--- src/rtl/bdu_bit_streamer.sv ---
`default_nettype none
// ============================================================================
//  Module   : bdu_bit_streamer
//  Purpose  : Transmit side of the bit-serial distance interface. Holds one
//             3-D query point, accepts reference points, streams each pair
//             MSB-first (x,y,z interleaved) to the distance unit, honours its
//             early-termination flag and returns a tagged result.
//  Revision : 1.0 - initial release
// ============================================================================
module bdu_bit_streamer #(
  parameter int B    = 32,
  parameter int ID_W = 16
) (
  input  logic            clk,
  input  logic            rst,
  input  logic            q_load_i,
  input  logic [B-1:0]    q_x_i,
  input  logic [B-1:0]    q_y_i,
  input  logic [B-1:0]    q_z_i,
  input  logic            ref_valid_i,
  output logic            ref_ready_o,
  input  logic [B-1:0]    ref_x_i,
  input  logic [B-1:0]    ref_y_i,
  input  logic [B-1:0]    ref_z_i,
  input  logic [ID_W-1:0] ref_id_i,
  input  logic [2*B-1:0]  thr_in_i,
  output logic            bdu_clr_o,
  output logic            q_bit_o,
  output logic            r_bit_o,
  output logic [1:0]      code_o,
  output logic [6:0]      which_bit_o,
  output logic [2*B-1:0]  threshold_o,
  input  logic            bdu_terminate_i,
  input  logic [2*B-1:0]  bdu_dist_i,
  output logic            res_valid_o,
  input  logic            res_ready_i,
  output logic [ID_W-1:0] res_id_o,
  output logic [2*B-1:0]  res_dist_o,
  output logic            res_pruned_o,
  output logic [7:0]      res_bits_o
);

  localparam int             PW        = (B > 1) ? $clog2(B) : 1;
  localparam logic [PW-1:0]  P_TOP     = PW'(B - 1);
  localparam logic [7:0]     FULL_BITS = 8'(3 * B);
  localparam logic [1:0]     DIM_X     = 2'b01;
  localparam logic [1:0]     DIM_Z     = 2'b11;

  typedef enum logic [2:0] {
    S_IDLE   = 3'd0,
    S_CLEAR  = 3'd1,
    S_STREAM = 3'd2,
    S_DRAIN  = 3'd3,
    S_RESULT = 3'd4
  } state_e;

  state_e          state_q, state_d;
  logic            q_loaded_q, q_loaded_d;
  // Host-visible query (reloadable in IDLE) and the copy frozen for the pair
  logic [B-1:0]    qx_q, qx_d, qy_q, qy_d, qz_q, qz_d;
  logic [B-1:0]    pqx_q, pqx_d, pqy_q, pqy_d, pqz_q, pqz_d;
  logic [B-1:0]    rx_q, rx_d, ry_q, ry_d, rz_q, rz_d;
  logic [ID_W-1:0] id_q, id_d;
  logic [2*B-1:0]  thr_q, thr_d;
  logic [PW-1:0]   p_q, p_d;
  logic [1:0]      dim_q, dim_d;
  logic [7:0]      cnt_q, cnt_d;
  logic [2*B-1:0]  rdist_q, rdist_d;
  logic            rpruned_q, rpruned_d;
  logic [7:0]      rbits_q, rbits_d;
  logic [B-1:0]    w_qsel, w_rsel;

  assign w_qsel = (dim_q == DIM_X) ? pqx_q : (dim_q == 2'b10) ? pqy_q : pqz_q;
  assign w_rsel = (dim_q == DIM_X) ? rx_q  : (dim_q == 2'b10) ? ry_q  : rz_q;

  assign threshold_o  = thr_q;
  assign res_valid_o  = (state_q == S_RESULT);
  assign res_id_o     = id_q;
  assign res_dist_o   = rdist_q;
  assign res_pruned_o = rpruned_q;
  assign res_bits_o   = rbits_q;

  // State and datapath registers, all cleared by the synchronous reset
  always_ff @(posedge clk) begin
    if (rst) begin
      state_q    <= S_IDLE;
      q_loaded_q <= 1'b0;
      qx_q <= '0;  qy_q <= '0;  qz_q <= '0;
      pqx_q <= '0; pqy_q <= '0; pqz_q <= '0;
      rx_q <= '0;  ry_q <= '0;  rz_q <= '0;
      id_q <= '0;  thr_q <= '0;
      p_q <= '0;   dim_q <= '0; cnt_q <= '0;
      rdist_q <= '0; rpruned_q <= 1'b0; rbits_q <= '0;
    end else begin
      state_q    <= state_d;
      q_loaded_q <= q_loaded_d;
      qx_q <= qx_d;   qy_q <= qy_d;   qz_q <= qz_d;
      pqx_q <= pqx_d; pqy_q <= pqy_d; pqz_q <= pqz_d;
      rx_q <= rx_d;   ry_q <= ry_d;   rz_q <= rz_d;
      id_q <= id_d;   thr_q <= thr_d;
      p_q <= p_d;     dim_q <= dim_d; cnt_q <= cnt_d;
      rdist_q <= rdist_d; rpruned_q <= rpruned_d; rbits_q <= rbits_d;
    end
  end

  // Next-state logic and per-state outputs; code=00 keeps both bits at 0
  always_comb begin
    state_d    = state_q;
    q_loaded_d = q_loaded_q;
    qx_d = qx_q;   qy_d = qy_q;   qz_d = qz_q;
    pqx_d = pqx_q; pqy_d = pqy_q; pqz_d = pqz_q;
    rx_d = rx_q;   ry_d = ry_q;   rz_d = rz_q;
    id_d = id_q;   thr_d = thr_q;
    p_d = p_q;     dim_d = dim_q; cnt_d = cnt_q;
    rdist_d = rdist_q; rpruned_d = rpruned_q; rbits_d = rbits_q;
    ref_ready_o = 1'b0;
    bdu_clr_o   = 1'b0;
    code_o      = 2'b00;
    q_bit_o     = 1'b0;
    r_bit_o     = 1'b0;
    which_bit_o = '0;
    case (state_q)
      S_IDLE: begin
        ref_ready_o = q_loaded_q;
        // Accept uses the query held before any same-cycle reload
        if (ref_valid_i && q_loaded_q) begin
          pqx_d = qx_q; pqy_d = qy_q; pqz_d = qz_q;
          rx_d = ref_x_i; ry_d = ref_y_i; rz_d = ref_z_i;
          id_d    = ref_id_i;
          thr_d   = thr_in_i;
          state_d = S_CLEAR;
        end
        if (q_load_i) begin
          qx_d = q_x_i; qy_d = q_y_i; qz_d = q_z_i;
          q_loaded_d = 1'b1;
        end
      end
      S_CLEAR: begin
        bdu_clr_o = 1'b1;
        p_d       = P_TOP;
        dim_d     = DIM_X;
        cnt_d     = '0;
        state_d   = S_STREAM;
      end
      S_STREAM: begin
        code_o      = dim_q;
        q_bit_o     = w_qsel[p_q];
        r_bit_o     = w_rsel[p_q];
        which_bit_o = 7'({p_q, 1'b0});
        cnt_d       = cnt_q + 8'd1;
        if (bdu_terminate_i) begin
          rpruned_d = 1'b1;
          rdist_d   = '0;
          rbits_d   = cnt_q + 8'd1;
          state_d   = S_RESULT;
        end else if (dim_q == DIM_Z) begin
          dim_d = DIM_X;
          if (p_q == '0) state_d = S_DRAIN;
          else           p_d     = p_q - 1'b1;
        end else begin
          dim_d = dim_q + 2'b01;
        end
      end
      S_DRAIN: begin
        rdist_d   = bdu_dist_i;
        rpruned_d = 1'b0;
        rbits_d   = FULL_BITS;
        state_d   = S_RESULT;
      end
      S_RESULT: begin
        if (res_ready_i) state_d = S_IDLE;
      end
      default: state_d = S_IDLE;
    endcase
  end

endmodule
`default_nettype wire
--- config.mk ---
export PLATFORM = asap7
export DESIGN_NAME = bdu_bit_streamer
export DESIGN_NICKNAME = d
export VERILOG_FILES = /design/src/rtl/bdu_bit_streamer.sv
export SDC_FILE = /design/constraint.sdc
export NUM_CORES = 1
export LEC_CHECK = 0
export ABC_AREA = 1
export CORE_MARGIN = 0.75
export CORE_UTILIZATION = 68
export CORNER = BC
export CTS_CLUSTER_DIAMETER = 10
export DETAILED_ROUTE_END_ITERATION = 16
export DONT_BUFFER_PORTS = 1
export PLACE_DENSITY = 0.95
export SKIP_CTS_REPAIR_TIMING = 1
export SYNTH_ARGS = -nofsm -noshare
export SYNTH_HDL_FRONTEND = slang
export SYNTH_SLANG_ARGS = --single-unit
--- constraint.sdc ---
# times in ps, capacitances in fF
create_clock -name clk -period 370 [get_ports clk]
set_clock_uncertainty 20 [all_clocks]
set_input_delay 74 -clock clk [delete_from_list [all_inputs] [get_ports clk]]
set_output_delay 74 -clock clk [all_outputs]
set_load 5 [all_outputs]
# == Word-level counts from Yosys, hierarchy flattened ==
# Index checks and enable logic that the tools add are counted.
# word_totals
regBits,460
wordCells,83
out_inout_bits,167
in_bits,342
# op_classes
n_reduce_logical,11
eq_ne,15
order_cmp,1
addsub,3
n_mux,34
# ops
op,count
2-to-1 mux 32 bit,4
case mux 64 bit (2 select lines),1
2-to-1 mux 64 bit,1
case mux 8 bit (2 select lines),2
2-to-1 mux 3 bit,5
2-to-1 mux 5 bit,3
case mux 3 bit (5 select lines),1
binary-select mux 1 bit (select 5 bit),2
"!= test 2 bit, second input constant",5
case mux 5 bit (2 select lines),1
"adder 8 x 1 -> 8 bit, second input constant",1
2-to-1 mux 8 bit,1
AND reduction 2 bit,4
AND reduction 4 bit,2
2-to-1 mux 1 bit,7
"equality test 3 x 2 -> 1 bit, second input constant",2
"< comparator 5 x 6 -> 1 bit, second input constant",1
2-to-1 mux 2 bit,3
2-to-1 mux 6 bit,1
"!= test 3 bit, second input constant",2
logical NOT 5 bit,1
"subtractor 5 x 1 -> 5 bit, second input constant",1
"equality test 2 bit, second input constant",2
case mux 2 bit (2 select lines),1
other kinds (9),10

# == Depth between registers and ports, before layout ==
# Gate-level depths: netlist of the first run.
# logic_depth
ltp_word,6
mapped_depth,12
ltp_nobuf,10

# == Least setup slack after synthesis of the first run ==
# OpenSTA, ideal clock, no wires.
# synth_path
path_type,register -> output
from,register dim_q[1]
to,output port q_bit_o
required_ps,276.0
t_arrival_ps,192.2
path_slack_ps,83.8
path_stages_with_launch,12
path_buffers,3
cell_sequence,DFFHQNx1 -> BUFx6f -> XOR2x1 -> BUFx12f -> BUFx12f -> NOR2x1 -> OAI21x1 -> NAND2x1 -> AOI211x1 -> NOR2x1 -> OAI21x1 -> NAND2x2
# synth_via
elab_chain_cells,6
word_cells_on_any_way,7
cone_classes,eq/ne (2); mux (5)
# synth_rtl
element,line,text
"start, declared",66,"logic [1:0] dim_q, dim_d;"
"start signal, assigned",101,p_q <= p_d; dim_q <= dim_d; cnt_q <= cnt_d;
equality test 2 bit,73,assign w_qsel = (dim_q == DIM_X) ? pqx_q : (dim_q == 2'b10) ? pqy_q : pqz_q;
2-to-1 mux 32 bit,73,
2-to-1 mux 32 bit *,73,
binary-select mux 1 bit (select 5 bit) *,147,q_bit_o = w_qsel[p_q];
2-to-1 mux 1 bit (not written as such) *,147,
2-to-1 mux 1 bit *,122,case (state_q)
"end, declared",28,"output logic q_bit_o,"
# Mark *: on every way between the ends. The rest lies on a longest branch, timed or not. The select of a mux whose other input is x is not followed.

# == Worst setup path after layout of the first run ==
# layout_path
from,register dim_q[0]
to,output port r_bit_o
# layout_via
elab_chain_cells,6
word_cells_on_any_way,7
cone_classes,eq/ne (2); mux (5)
# layout_rtl
element,line,text
equality test 2 bit,74,assign w_rsel = (dim_q == DIM_X) ? rx_q : (dim_q == 2'b10) ? ry_q : rz_q;
2-to-1 mux 32 bit,74,
2-to-1 mux 32 bit *,74,
binary-select mux 1 bit (select 5 bit) *,148,r_bit_o = w_rsel[p_q];
2-to-1 mux 1 bit (not written as such) *,148,
2-to-1 mux 1 bit *,122,
"end, declared",29,"output logic r_bit_o,"
# Marks and branches as above.

==> results by group, run 1 <==
Timing
  • Final setup fails: 2
  • FMAX: about 2500 MHz
  • Fin crit period: 393 ps
  • Hold Violations, Final: between 100 and 150
  • Fin Hold WS: -15.0 ps
  • Tcrit/Tclk final: 1.06
  • Slew headroom: 0.237
  • Worst-margin pin slew: between 200 and 250 ps
  • RSZ-0062 raised after global routing: true
  • Slew Viols, Final: 0
  • PnR worst setup slack: -23.0 ps

Pwr
  • Leakage: 216 nW
  • Peak VDD IR: between 8 and 9 mV
  • Cell area power density: ~23000 nW/um^2
  • Total power: 0.00771 W

Clock tree
  • Clock Tree Buf Depth: 3
  • Clock tree sinks: 460
  • CTS tree: built
  • Clk slew on worst S/H paths: ~13 ps
  • H-Tree Depth: 2
  • Num CTS Buffers: 49
  • Root Buffer: BUFx4
  • Clk Latency, worst-skew pair: just over 80 ps

Critical path
  • CP required: between 200 and 300 ps
  • Startpoint types: flip-flop
  • Worst-path fanout max: 8
  • CP arrival: about 300 ps
  • Reg2reg start: state_q[0]$_SDFFE_PP0P_
  • Most common cell on crit path: NOR2x1
  • Flop2flop setup slack: between 40 and 50 ps
  • CP max stage cell: DFFHQNx2
  • RR Endpoint: qz_q[6]$_SDFFE_PP0P_
  • R2r worst-path depth: 6
  • Critical Path Source: dim_q[0]$_SDFFE_PP0P_
  • Worst path max stage delay: approximately 55 ps
  • Class of the most critical setup path: reg2out
  • Critical Path Sink: r_bit_o
  • Crit-path cells: XOR2x2 > BUFx6f > BUFx8 > NOR2x1 > OR2x2 > AOI211x1 > NOR2x1 > OAI21x1 > NAND2x2
  • Setup crit end kind: output pin

Die
  • Die area: roughly 500 sq um
  • I/O pins: 509
  • Initial core utilization: 0.691
  • Die Ht: roughly 22 microns
  • Chip Width: between 20 and 25 microns
  • Cell row count: 76
  • Core area: around 430 sq um

Finish
  • Final nets: 2948
  • Area Overhead vs Synth: 16.1%
  • Most frequent cells in the layout: BUFx2 (484), DFFHQNx1 (458), NAND2x1 (335), INVx1 (294), OA211x2 (274)
  • Fill cell total of the finished layout: 1520
  • Share of post-route cells with drive strength above 1: 0.466
  • Final Cell Area: roughly 340 sq um
  • Most common cell after layout, fill and taps aside: BUFx2
  • Antenna fix cells: 0
  • Footprint of the multi-input gates: 133 sq um
  • Sequential cell area: approximately 130 sq um

Placement
  • # port buffers: 0
  • Placed Instance Area: 288 sq um
  • Routability Congestion: 0.597
  • Hpwl dp: roughly 4500 microns

Yosys
  • Seq cells post-synth: 460
  • Post-synth top area cell: DFFHQNx1
  • Syn Area/Cell: between 0.1 and 0.15 sq um
  • Syn Inst Count: between 2000 and 2500
  • Seq/Total Area, Yosys: 0.456
  • Area share of the largest cell type after synthesis: 0.456
  • YS warnings: 1
  • Yosys cell types: 34
  • Cell Area, Synth: between 200 and 300 sq um
  • Largest cells by area after synthesis: DFFHQNx1 (46%), OA211x2 (11%), NAND2x1 (10%)

Route
  • Routed M2 length: about 2300 microns
  • Vias post-DR: between 20000 and 25000
  • Avg Vias per Cell: 8.10
  • DR iter-0 viols: 664
  • Iteration count of the initial detailed-routing pass: 6
  • DRC: 0
  • DR WL/cell: 2.77 microns
  • Routed wire length: roughly 7800 microns
  • Post-detailed-route count of antenna-violating nets: 0
  • Routed wl M3: 3910 microns
  • M4 wire len: 1150 microns

Global route
  • Largest net degree at the start of global routing: about 120
  • Number of global-route vias before repair: 17500
  • Total grt overflow: 0
  • First-pass GRT wire length: 9380 microns
  • Tot GR Track Use: 0.144

Flow run
  • Max-capacitance violation count: 0

Status
  • Status: complete, but fails checks
  • Failing checks: hold timing, setup timing

Min path
  • HP Class: in2reg
synth_stat cells (all sizes together):
cell / n
AND2: 85
AOI221: 2
OR5: 2
NAND2: 340
OA211: 274
NAND3: 12
OAI21: 72
BUF: 187
OAI22: 52
XOR2: 7
AOI211: 2
TIELO: 1
AO21: 13
AND3: 17
XNOR2: 1
DFFHQN: 460
OR4: 1
AND4: 1
AO32: 69
NOR2: 93
INV: 300
OR2: 3
AND5: 1
OA21: 203
NOR3: 5
AOI21: 6
cell type report:
class                   count  area share
clock buffers              89      0.0396
inverters                 300      0.0389
multi-input cells        1261       0.389
flip-flops and latches    460       0.393
well taps                 152      0.0130
tie cells                   2    0.000256
repair buffers            532       0.126
worst max-delay path: cells and delay by family, from the launching register on:
| family | cells | cell delay [ps] |
|---|---|---|
| DFF | 1 | 55 |
| AOI/OAI and AO/OA | 2 | 29 |
| and+or+nand+nor | 4 | 59 |
| buffers and inverters | 2 | 40 |
| xor gates and xnor gates | 1 | 31 |
metal layers:
layer | up-vias | part of all wire | GRT usage
M1 | 8177 | - | -
M2 | 11800 | 0.30 | 0.307
M3 | 2246 | 0.50 | 0.274
M4 | 422 | 0.15 | 0.0713
M5 | 4 | 0.051 | 0.0609
M6 | 2 | 0.00026 | 0
M7 | - | 0.00052 | 0
worst min path at each step:
stage | start | end | depth (start not counted)
final | ref_z_i[20] | rz_q[20]$_SDFFE_PP0P_ | 1
after global routing | ref_z_i[8] | rz_q[8]$_SDFFE_PP0P_ | 1
after CTS | rst | cnt_q[7]$_SDFFE_PP0P_ | 1
after detailed placement | res_bits_o[6]$_SDFFE_PP0P_ | res_bits_o[6]$_SDFFE_PP0P_ | 1
after global placement | res_bits_o[6]$_SDFFE_PP0P_ | res_bits_o[6]$_SDFFE_PP0P_ | 1
after floorplan | res_bits_o[5]$_SDFFE_PP0P_ | res_bits_o[5]$_SDFFE_PP0P_ | 1
metrics by stage:
| stage | TNS (ps) | instances | worst slack [ps] | util |
|---|---|---|---|---|
| global placement | 0 | 2216 | 34.4 | 0.678 |
| global route | -66.7 | 2796 | -33.4 | 0.802 |
| finish | -44.6 | 2796 | -23.0 | 0.802 |
| detailed placement | 0 | 2216 | 28.9 | 0.678 |
| CTS | -105 | 2305 | -55.4 | 0.710 |
| floorplan | 0 | 2210 | 83.8 | - |
where the power goes:
group          internal, W  switching (W)
Sequential         0.00260       0.000327
Combinational      0.00141        0.00178
Clock             0.000909       0.000680
Total              0.00492        0.00279
state kept, by name, indices dropped and copies added, names as in the netlist, 3 cells and up:
| signal | cells |
|---|---|
| res_dist_o | 64 |
| threshold_o | 64 |
| pqx_q | 32 |
| pqy_q | 32 |
| pqz_q | 32 |
| qx_q | 32 |
| qy_q | 32 |
| qz_q | 32 |
| rx_q | 32 |
| ry_q | 32 |
| rz_q | 32 |
| res_id_o | 16 |
| cnt_q | 8 |
| res_bits_o | 8 |
| p_q | 5 |
| state_q | 3 |
cell families (layout without fill, tap and decap cells):
| group | count (synthesis) | after routing | synth area share |
|---|---|---|---|
| flops | 460 | 460 | 0.456 |
| compound gates | 693 | 693 | 0.270 |
| buf+inv | 487 | 921 | 0.0966 |
| other cells | 1 | 2 | 0.000149 |
| xor+xnor | 8 | 8 | 0.00441 |
| simple gates | 560 | 560 | 0.173 |
Note: power is estimated with default switching activity, not from simulation.
==> run 2, diff against run 1 <==
ABC_AREA = 0   (was 1)
==> results by group, run 2 <==
Critical path
  • CP required: 276 ps (about the same)
  • Crit-path cells: INVx1 > BUFx3 > OA211x2 > OA21x2 > AO21x1 > OR4x1 > AND4x1 > AO32x2 (was XOR2x2 > BUFx6f > BUFx8 > NOR2x1 > OR2x2 > AOI211x1 > NOR2x1 > OAI21x1 > NAND2x2)
  • CP max stage cell: DFFHQNx1 (was DFFHQNx2)
  • Startpoint types: flip-flop (unchanged)
  • Worst-path fanout max: 33 (was 8)
  • Setup crit end kind: output pin (unchanged)
  • Worst path max stage delay: 43 ps (was 55 ps)
  • Class of the most critical setup path: reg2out (unchanged)
  • CP arrival: 322 ps (was 299 ps)

Route
  • Post-detailed-route count of antenna-violating nets: 0 (unchanged)
  • DR iter-0 viols: 908 (was 664)
  • Routed M2 length: 2440 microns (was 2300 microns)
  • Iteration count of the initial detailed-routing pass: 4 (was 6)
  • DRC: 0 (unchanged)
  • Routed wire length: 8240 microns (was 7750 microns)
  • Routed wl M3: 4170 microns (was 3910 microns)
  • DR WL/cell: 2.74 microns (was 2.77 microns)
  • Vias post-DR: 25000 (was 22700)
  • Avg Vias per Cell: 8.32 (was 8.10)
  • M4 wire len: 1190 microns (was 1150 microns)

Clock tree
  • Root Buffer: BUFx8 (was BUFx4)
  • H-Tree Depth: 1 (was 2)
  • Clock Tree Buf Depth: 3 (unchanged)
  • Clk slew on worst S/H paths: 19 ps (was 13 ps)
  • CTS tree: built (unchanged)
  • Clock tree sinks: 460 (unchanged)
  • Num CTS Buffers: 23 (was 49)
  • Clk Latency, worst-skew pair: 77 ps (was 83 ps)

Global route
  • Tot GR Track Use: 0.151 (was 0.144)
  • Largest net degree at the start of global routing: 197 (was 117)
  • Number of global-route vias before repair: 19200 (was 17500)
  • First-pass GRT wire length: 10400 microns (was 9380 microns)
  • Total grt overflow: 0 (unchanged)
  • Gr busiest metal: M2 (unchanged)
  • M4 Resource Use GR: 0.0595 (was 0.0713)
  • Grt M2 use: 0.324 (was 0.307)
  • M3 usage: 0.303 (was 0.274)

Pwr
  • Peak VDD IR: 10.5 mV (was 8.21 mV)
  • Total power: 0.00564 W (was 0.00771 W)
  • Cell area power density: 16200 nW/um^2 (was 22600 nW/um^2)
  • Leakage: 229 nW (was 216 nW)

Timing
  • Tcrit/Tclk final: 1.12 (was 1.06)
  • FMAX: 2400 MHz (was 2540 MHz)
  • Fin crit period: 416 ps (was 393 ps)
  • PnR worst setup slack: -46.2 ps (was -23.0 ps)
  • Worst-margin pin slew: 359 ps (was 244 ps)
  • RSZ-0062 raised after global routing: true (unchanged)
  • Final setup fails: 48 (was 2)
  • Slew headroom: -0.122 (was 0.237)
  • Fin Hold WS: -14.7 ps (was -15.0 ps)
  • Hold Violations, Final: 88 (was 109)
  • Slew Viols, Final: 62 (was 0)

Finish
  • Antenna fix cells: 0 (unchanged)
  • Share of post-route cells with drive strength above 1: 0.435 (was 0.466)
  • Final nets: 3172 (was 2948)
  • Most common cell after layout, fill and taps aside: BUFx2 (unchanged)
  • Most frequent cells in the layout: BUFx2 (502), OA211x2 (481), DFFHQNx1 (459), INVx1 (446), NAND2x1 (296) (was BUFx2 (484), DFFHQNx1 (458), NAND2x1 (335), INVx1 (294), OA211x2 (274))
  • Fill cell total of the finished layout: 1600 (was 1520)
  • Sequential cell area: 134 sq um (unchanged)
  • Area Overhead vs Synth: 13.1% (was 16.1%)
  • Final Cell Area: 349 sq um (was 341 sq um)
  • Footprint of the multi-input gates: 138 sq um (was 133 sq um)
  • Post-route insts no fill: 3001 (was 2796)

Yosys
  • Area share of the largest cell type after synthesis: 0.434 (was 0.456)
  • Largest cells by area after synthesis: DFFHQNx1 (43%), OA211x2 (18%), NAND2x1 (8.4%) (was DFFHQNx1 (46%), OA211x2 (11%), NAND2x1 (10%))
  • List of most frequent post-synthesis cells: OA211x2 (481), DFFHQNx1 (460), INVx1 (447) (was DFFHQNx1 (460), NAND2x1 (336), INVx1 (296))
  • Seq cells post-synth: 460 (unchanged)
  • Post-synth ARST share: 0 (unchanged)
  • Count leader, synth: OA211x2 (was DFFHQNx1)
  • Post-synth top area cell: DFFHQNx1 (unchanged)
  • Yosys cell types: 31 (was 34)
  • Syn Inst Count: 2479 (was 2209)
  • Syn Area/Cell: 0.125 sq um (was 0.133 sq um)
  • Cell Area, Synth: 309 sq um (was 294 sq um)
  • Seq/Total Area, Yosys: 0.434 (was 0.456)
  • YS warnings: 1 (unchanged)
  • Main synth FF type: DFFHQNx1 (unchanged)

Status
  • Status: complete, but fails checks (unchanged)
  • Failing checks: hold timing, slew limit, setup timing (was hold timing, setup timing)

Die
  • Die Ht: 22.8 microns (was 22.3 microns)
  • Cell row count: 78 (was 76)
  • Core area: 448 sq um (was 426 sq um)
  • I/O pins: 509 (unchanged)
  • Chip Width: 22.8 microns (was 22.3 microns)
  • Die area: 520 sq um (was 497 sq um)
  • Initial core utilization: 0.689 (was 0.691)

Placement
  • Routability Congestion: 0.600 (was 0.597)
  • Placed insts: 2455 (was 2216)
  • Placed Instance Area: 302 sq um (was 288 sq um)
  • Hpwl dp: 4930 microns (was 4500 microns)
  • # port buffers: 0 (unchanged)

Flow run
  • Max-capacitance violation count: 0 (unchanged)

Min path
  • HP Class: in2reg (unchanged)
==> run 2: cell type report <==
cell class	instances	share of cell area
multi-input combinational	1341	0.395
sequential	460	0.384
timing repair buffer	555	0.126
inverter	447	0.0561
clock buffer	30	0.0231
tap	156	0.0130
clock inverter	10	0.00267
tie	2	0.000251
==> run 2: worst max-delay path: cells and delay by family, from the launching register on <==
family / cells / cell delay (ps)
AO/OA/AOI/OAI: 4 / 111
buffers and inverters: 2 / 39
flip-flops: 1 / 43
AND/OR/NAND/NOR: 2 / 42
==> run 2: metrics by stage <==
stage	utilization	TNS (ps)	hold WS [ps]	worst slack, ps
floorplan	-	0	15.4	54.4
global placement	0.674	0	16.1	26.0
detailed placement	0.674	0	16.9	25.4
CTS	0.694	-104	-23.6	-54.5
global route	0.779	-101	-15.9	-52.4
finish	0.779	-1075	-14.7	-46.2
==> run 2: report_power, final <==
group / switching, W / internal, W / total [W]
Sequential: 0.000170 / 0.00227 / 0.00244
Combinational: 0.000967 / 0.000922 / 0.00189
Clock: 0.000678 / 0.000631 / 0.00131
Total: 0.00181 / 0.00383 / 0.00564
==> run 2: metal layers <==
layer,share of wire,up-vias
M1,-,8989
M5,0.053,4
M6,0,0
M3,0.51,2586
M4,0.14,433
M7,0,-
M2,0.30,12900
==> run 2: cell families (layout without fill, tap and decap cells) <==
group                  count (synthesis)  after routing  share of synthesized area
flip-flops                           460            460                      0.434
AO/OA/AOI/OAI                        876            876                      0.312
AND/OR/NAND/NOR                      461            461                      0.132
XOR/XNOR                               4              4                    0.00208
other                                  1              2                   0.000142
buffers and inverters                677           1042                      0.120
==> run 2: worst paths after layout <==
kind	slack, ps	endpoint	depth (start not counted)	from
setup reg to reg	13	rz_q[21]$_SDFFE_PP0P_	5	state_q[2]$_SDFFE_PP0P_
setup / recovery	-46	r_bit_o	8	dim_q[1]$_SDFFE_PP0P_
hold / removal	-15	rx_q[26]$_SDFFE_PP0P_	1	ref_x_i[26]
hold reg to reg	17	q_loaded_q$_SDFFE_PP0P_	1	q_loaded_q$_SDFFE_PP0P_
==> run 3, diff against run 2 <==
CORE_ASPECT_RATIO = 1.75   (was not set)
CORE_UTILIZATION = 35   (was 68)
PLACE_DENSITY = 0.63   (was 0.95)
TNS_END_PERCENT = 20   (was not set)
==> results by group, run 3 (synthesis gave the netlist of run 2 again) <==
Route
  • Avg Vias per Cell: 7.43 (was 8.32)
  • Iteration count of the initial detailed-routing pass: 5 (was 4)
  • Vias post-DR: 23600 (was 25000)
  • DR WL/cell: 2.63 microns (was 2.74 microns)
  • DRC: 0 (unchanged)
  • Post-detailed-route count of antenna-violating nets: 0 (unchanged)
  • DR iter-0 viols: 700 (was 908)
  • Routed wire length: 8330 microns (was 8240 microns)

Status
  • Status: complete, but fails checks (unchanged)
  • Failing checks: hold timing, setup timing (was hold timing, slew limit, setup timing)

Die
  • I/O pins: 509 (unchanged)
  • Core area: 877 sq um (was 448 sq um)
  • Cell row count: 145 (was 78)
  • Die Ht: 40.8 microns (was 22.8 microns)
  • Die area: 977 sq um (was 520 sq um)
  • Chip Width: 24.0 microns (was 22.8 microns)
  • Initial core utilization: 0.352 (was 0.689)

Global route
  • Largest net degree at the start of global routing: 197 (unchanged)
  • Number of global-route vias before repair: 18900 (was 19200)
  • First-pass GRT wire length: 11400 microns (was 10400 microns)
  • Tot GR Track Use: 0.0935 (was 0.151)
  • Total grt overflow: 0 (unchanged)

Timing
  • Slew Viols, Final: 0 (was 62)
  • Hold Violations, Final: 73 (was 88)
  • RSZ-0062 raised after global routing: true (unchanged)
  • Fin crit period: 429 ps (was 416 ps)
  • Worst-margin pin slew: 319 ps (was 359 ps)
  • PnR worst setup slack: -58.9 ps (was -46.2 ps)
  • Slew headroom: 0.00287 (was -0.122)
  • Tcrit/Tclk final: 1.16 (was 1.12)
  • Fin Hold WS: -12.2 ps (was -14.7 ps)
  • FMAX: 2330 MHz (was 2400 MHz)
  • Final setup fails: 2 (was 48)

Placement
  • Pre-CTS setup slack: 24.3 ps (was 25.4 ps)
  • Routability Congestion: 0.596 (was 0.600)
  • # port buffers: 0 (unchanged)
  • Hpwl dp: 5830 microns (was 4930 microns)

Pwr
  • Total power: 0.00571 W (was 0.00564 W)
  • Peak VDD IR: 4.51 mV (was 10.5 mV)
  • Cell area power density: 16000 nW/um^2 (was 16200 nW/um^2)
  • Leakage: 230 nW (was 229 nW)

Clock tree
  • Clk Latency, worst-skew pair: 78 ps (was 77 ps)
  • Num CTS Buffers: 23 (unchanged)
  • H-Tree Depth: 1 (unchanged)
  • Clk slew on worst S/H paths: 21 ps (was 19 ps)
  • CTS tree: built (unchanged)
  • Clock Tree Buf Depth: 3 (unchanged)
  • Root Buffer: BUFx8 (unchanged)
  • Clock tree sinks: 460 (unchanged)

Critical path
  • Class of the most critical setup path: reg2out (unchanged)
  • Startpoint types: flip-flop (unchanged)
  • Crit-path leading delay family: compound AO/OA/AOI/OAI gates (unchanged)
  • CP Buf/Inv Count: 2 (unchanged)
  • CP max stage cell: DFFHQNx3 (was DFFHQNx1)
  • Most common cell on crit path: BUFx6f
  • Worst path max stage delay: 51 ps (was 43 ps)
  • Setup crit end kind: output pin (unchanged)
  • Worst-path fanout max: 34 (was 33)
  • CP required: 276 ps (about the same)
  • CP arrival: 335 ps (was 322 ps)
  • Crit-path cells: BUFx6f > BUFx6f > NAND2x1 > OA211x2 > OA21x2 > AO21x1 > OR3x1 > AND4x1 > AO32x2 (was INVx1 > BUFx3 > OA211x2 > OA21x2 > AO21x1 > OR4x1 > AND4x1 > AO32x2)

Finish
  • Most common cell after layout, fill and taps aside: BUFx2 (unchanged)
  • Antenna fix cells: 0 (unchanged)
  • Most frequent cells in the layout: BUFx2 (531), OA211x2 (481), DFFHQNx1 (459), INVx1 (446), NAND2x1 (296) (was BUFx2 (502), OA211x2 (481), DFFHQNx1 (459), INVx1 (446), NAND2x1 (296))
  • Share of post-route cells with drive strength above 1: 0.441 (was 0.435)
  • Final core utilization: 0.407 (was 0.779)
  • Final nets: 3205 (was 3172)
  • Area Overhead vs Synth: 15.6% (was 13.1%)

Flow run
  • Max-capacitance violation count: 0 (unchanged)

Min path
  • HP Class: in2reg (unchanged)
-- run 3: changes by cell type in the layout (fill, tap and decap cells not counted), moves of 2 or more --
cell / previous run / this run
INVx3: 7 / 4
INVx8: 2 / 0
BUFx4f: 6 / 4
BUFx3: 23 / 32
BUFx12: 3 / 1
INVx6: 0 / 2
BUFx2: 502 / 531
-- run 3: worst reg2reg max path: stages (launching register included) --
cell and delay, ps:
DFFHQNx1 56, INVx1 22, OR3x4 57, BUFx3 78, NAND2x1 23, OA211x2 21
BUFx2 13
-- run 3: worst paths after layout --
check | startpoint | end | slack [ps] | depth (start not counted)
worst min register to register | q_loaded_q$_SDFFE_PP0P_ | q_loaded_q$_SDFFE_PP0P_ | 17 | 1
worst max-delay path | dim_q[0]$_SDFFE_PP0P_ | r_bit_o | -59 | 9
worst min-delay path | bdu_dist_i[37] | res_dist_o[37]$_SDFFE_PP0P_ | -12 | 3
worst max register to register | state_q[2]$_SDFFE_PP0P_ | qx_q[3]$_SDFFE_PP0P_ | 69 | 6
-- run 3: through the flow --
step | setup TNS, ps | instances | instance area (sq um)
after floorplan | 0 | 2480 | 309
after global placement | 0 | 2594 | 306
after detailed placement | 0 | 2594 | 306
after CTS | -127 | 2635 | 317
after global routing | -127 | 3169 | 357
final | -112 | 3169 | 357
-- run 3: cell type report --
class | instances | area [sq um]
Tie cell | 2 | 0.0875
Timing Repair Buffer | 588 | 45.8
Clock inverter | 12 | 2.71
Clock buffer | 29 | 8.35
Fill cell | 4019 | 520
Multi-Input combinational cell | 1341 | 138
Sequential cell | 460 | 134
Tap cell | 290 | 8.46
Inverter | 447 | 19.6
-- run 3: layer usage --
metal / vias to the layer above / track usage / wire [microns]
M1: 9056 / - / -
M2: 12500 / 0.183 / 2710
M3: 1668 / 0.191 / 4270
M4: 335 / 0.0349 / 836
M5: 10 / 0.0484 / 513
M6: 0 / 0 / 0
M7: - / 0 / 0
-- run 3: power by group --
group | total [W] | switching, W | internal (W)
Combinational | 0.00187 | 0.000949 | 0.000926
Sequential | 0.00244 | 0.000166 | 0.00227
Clock | 0.00140 | 0.000720 | 0.000676
Total | 0.00571 | 0.00183 | 0.00387
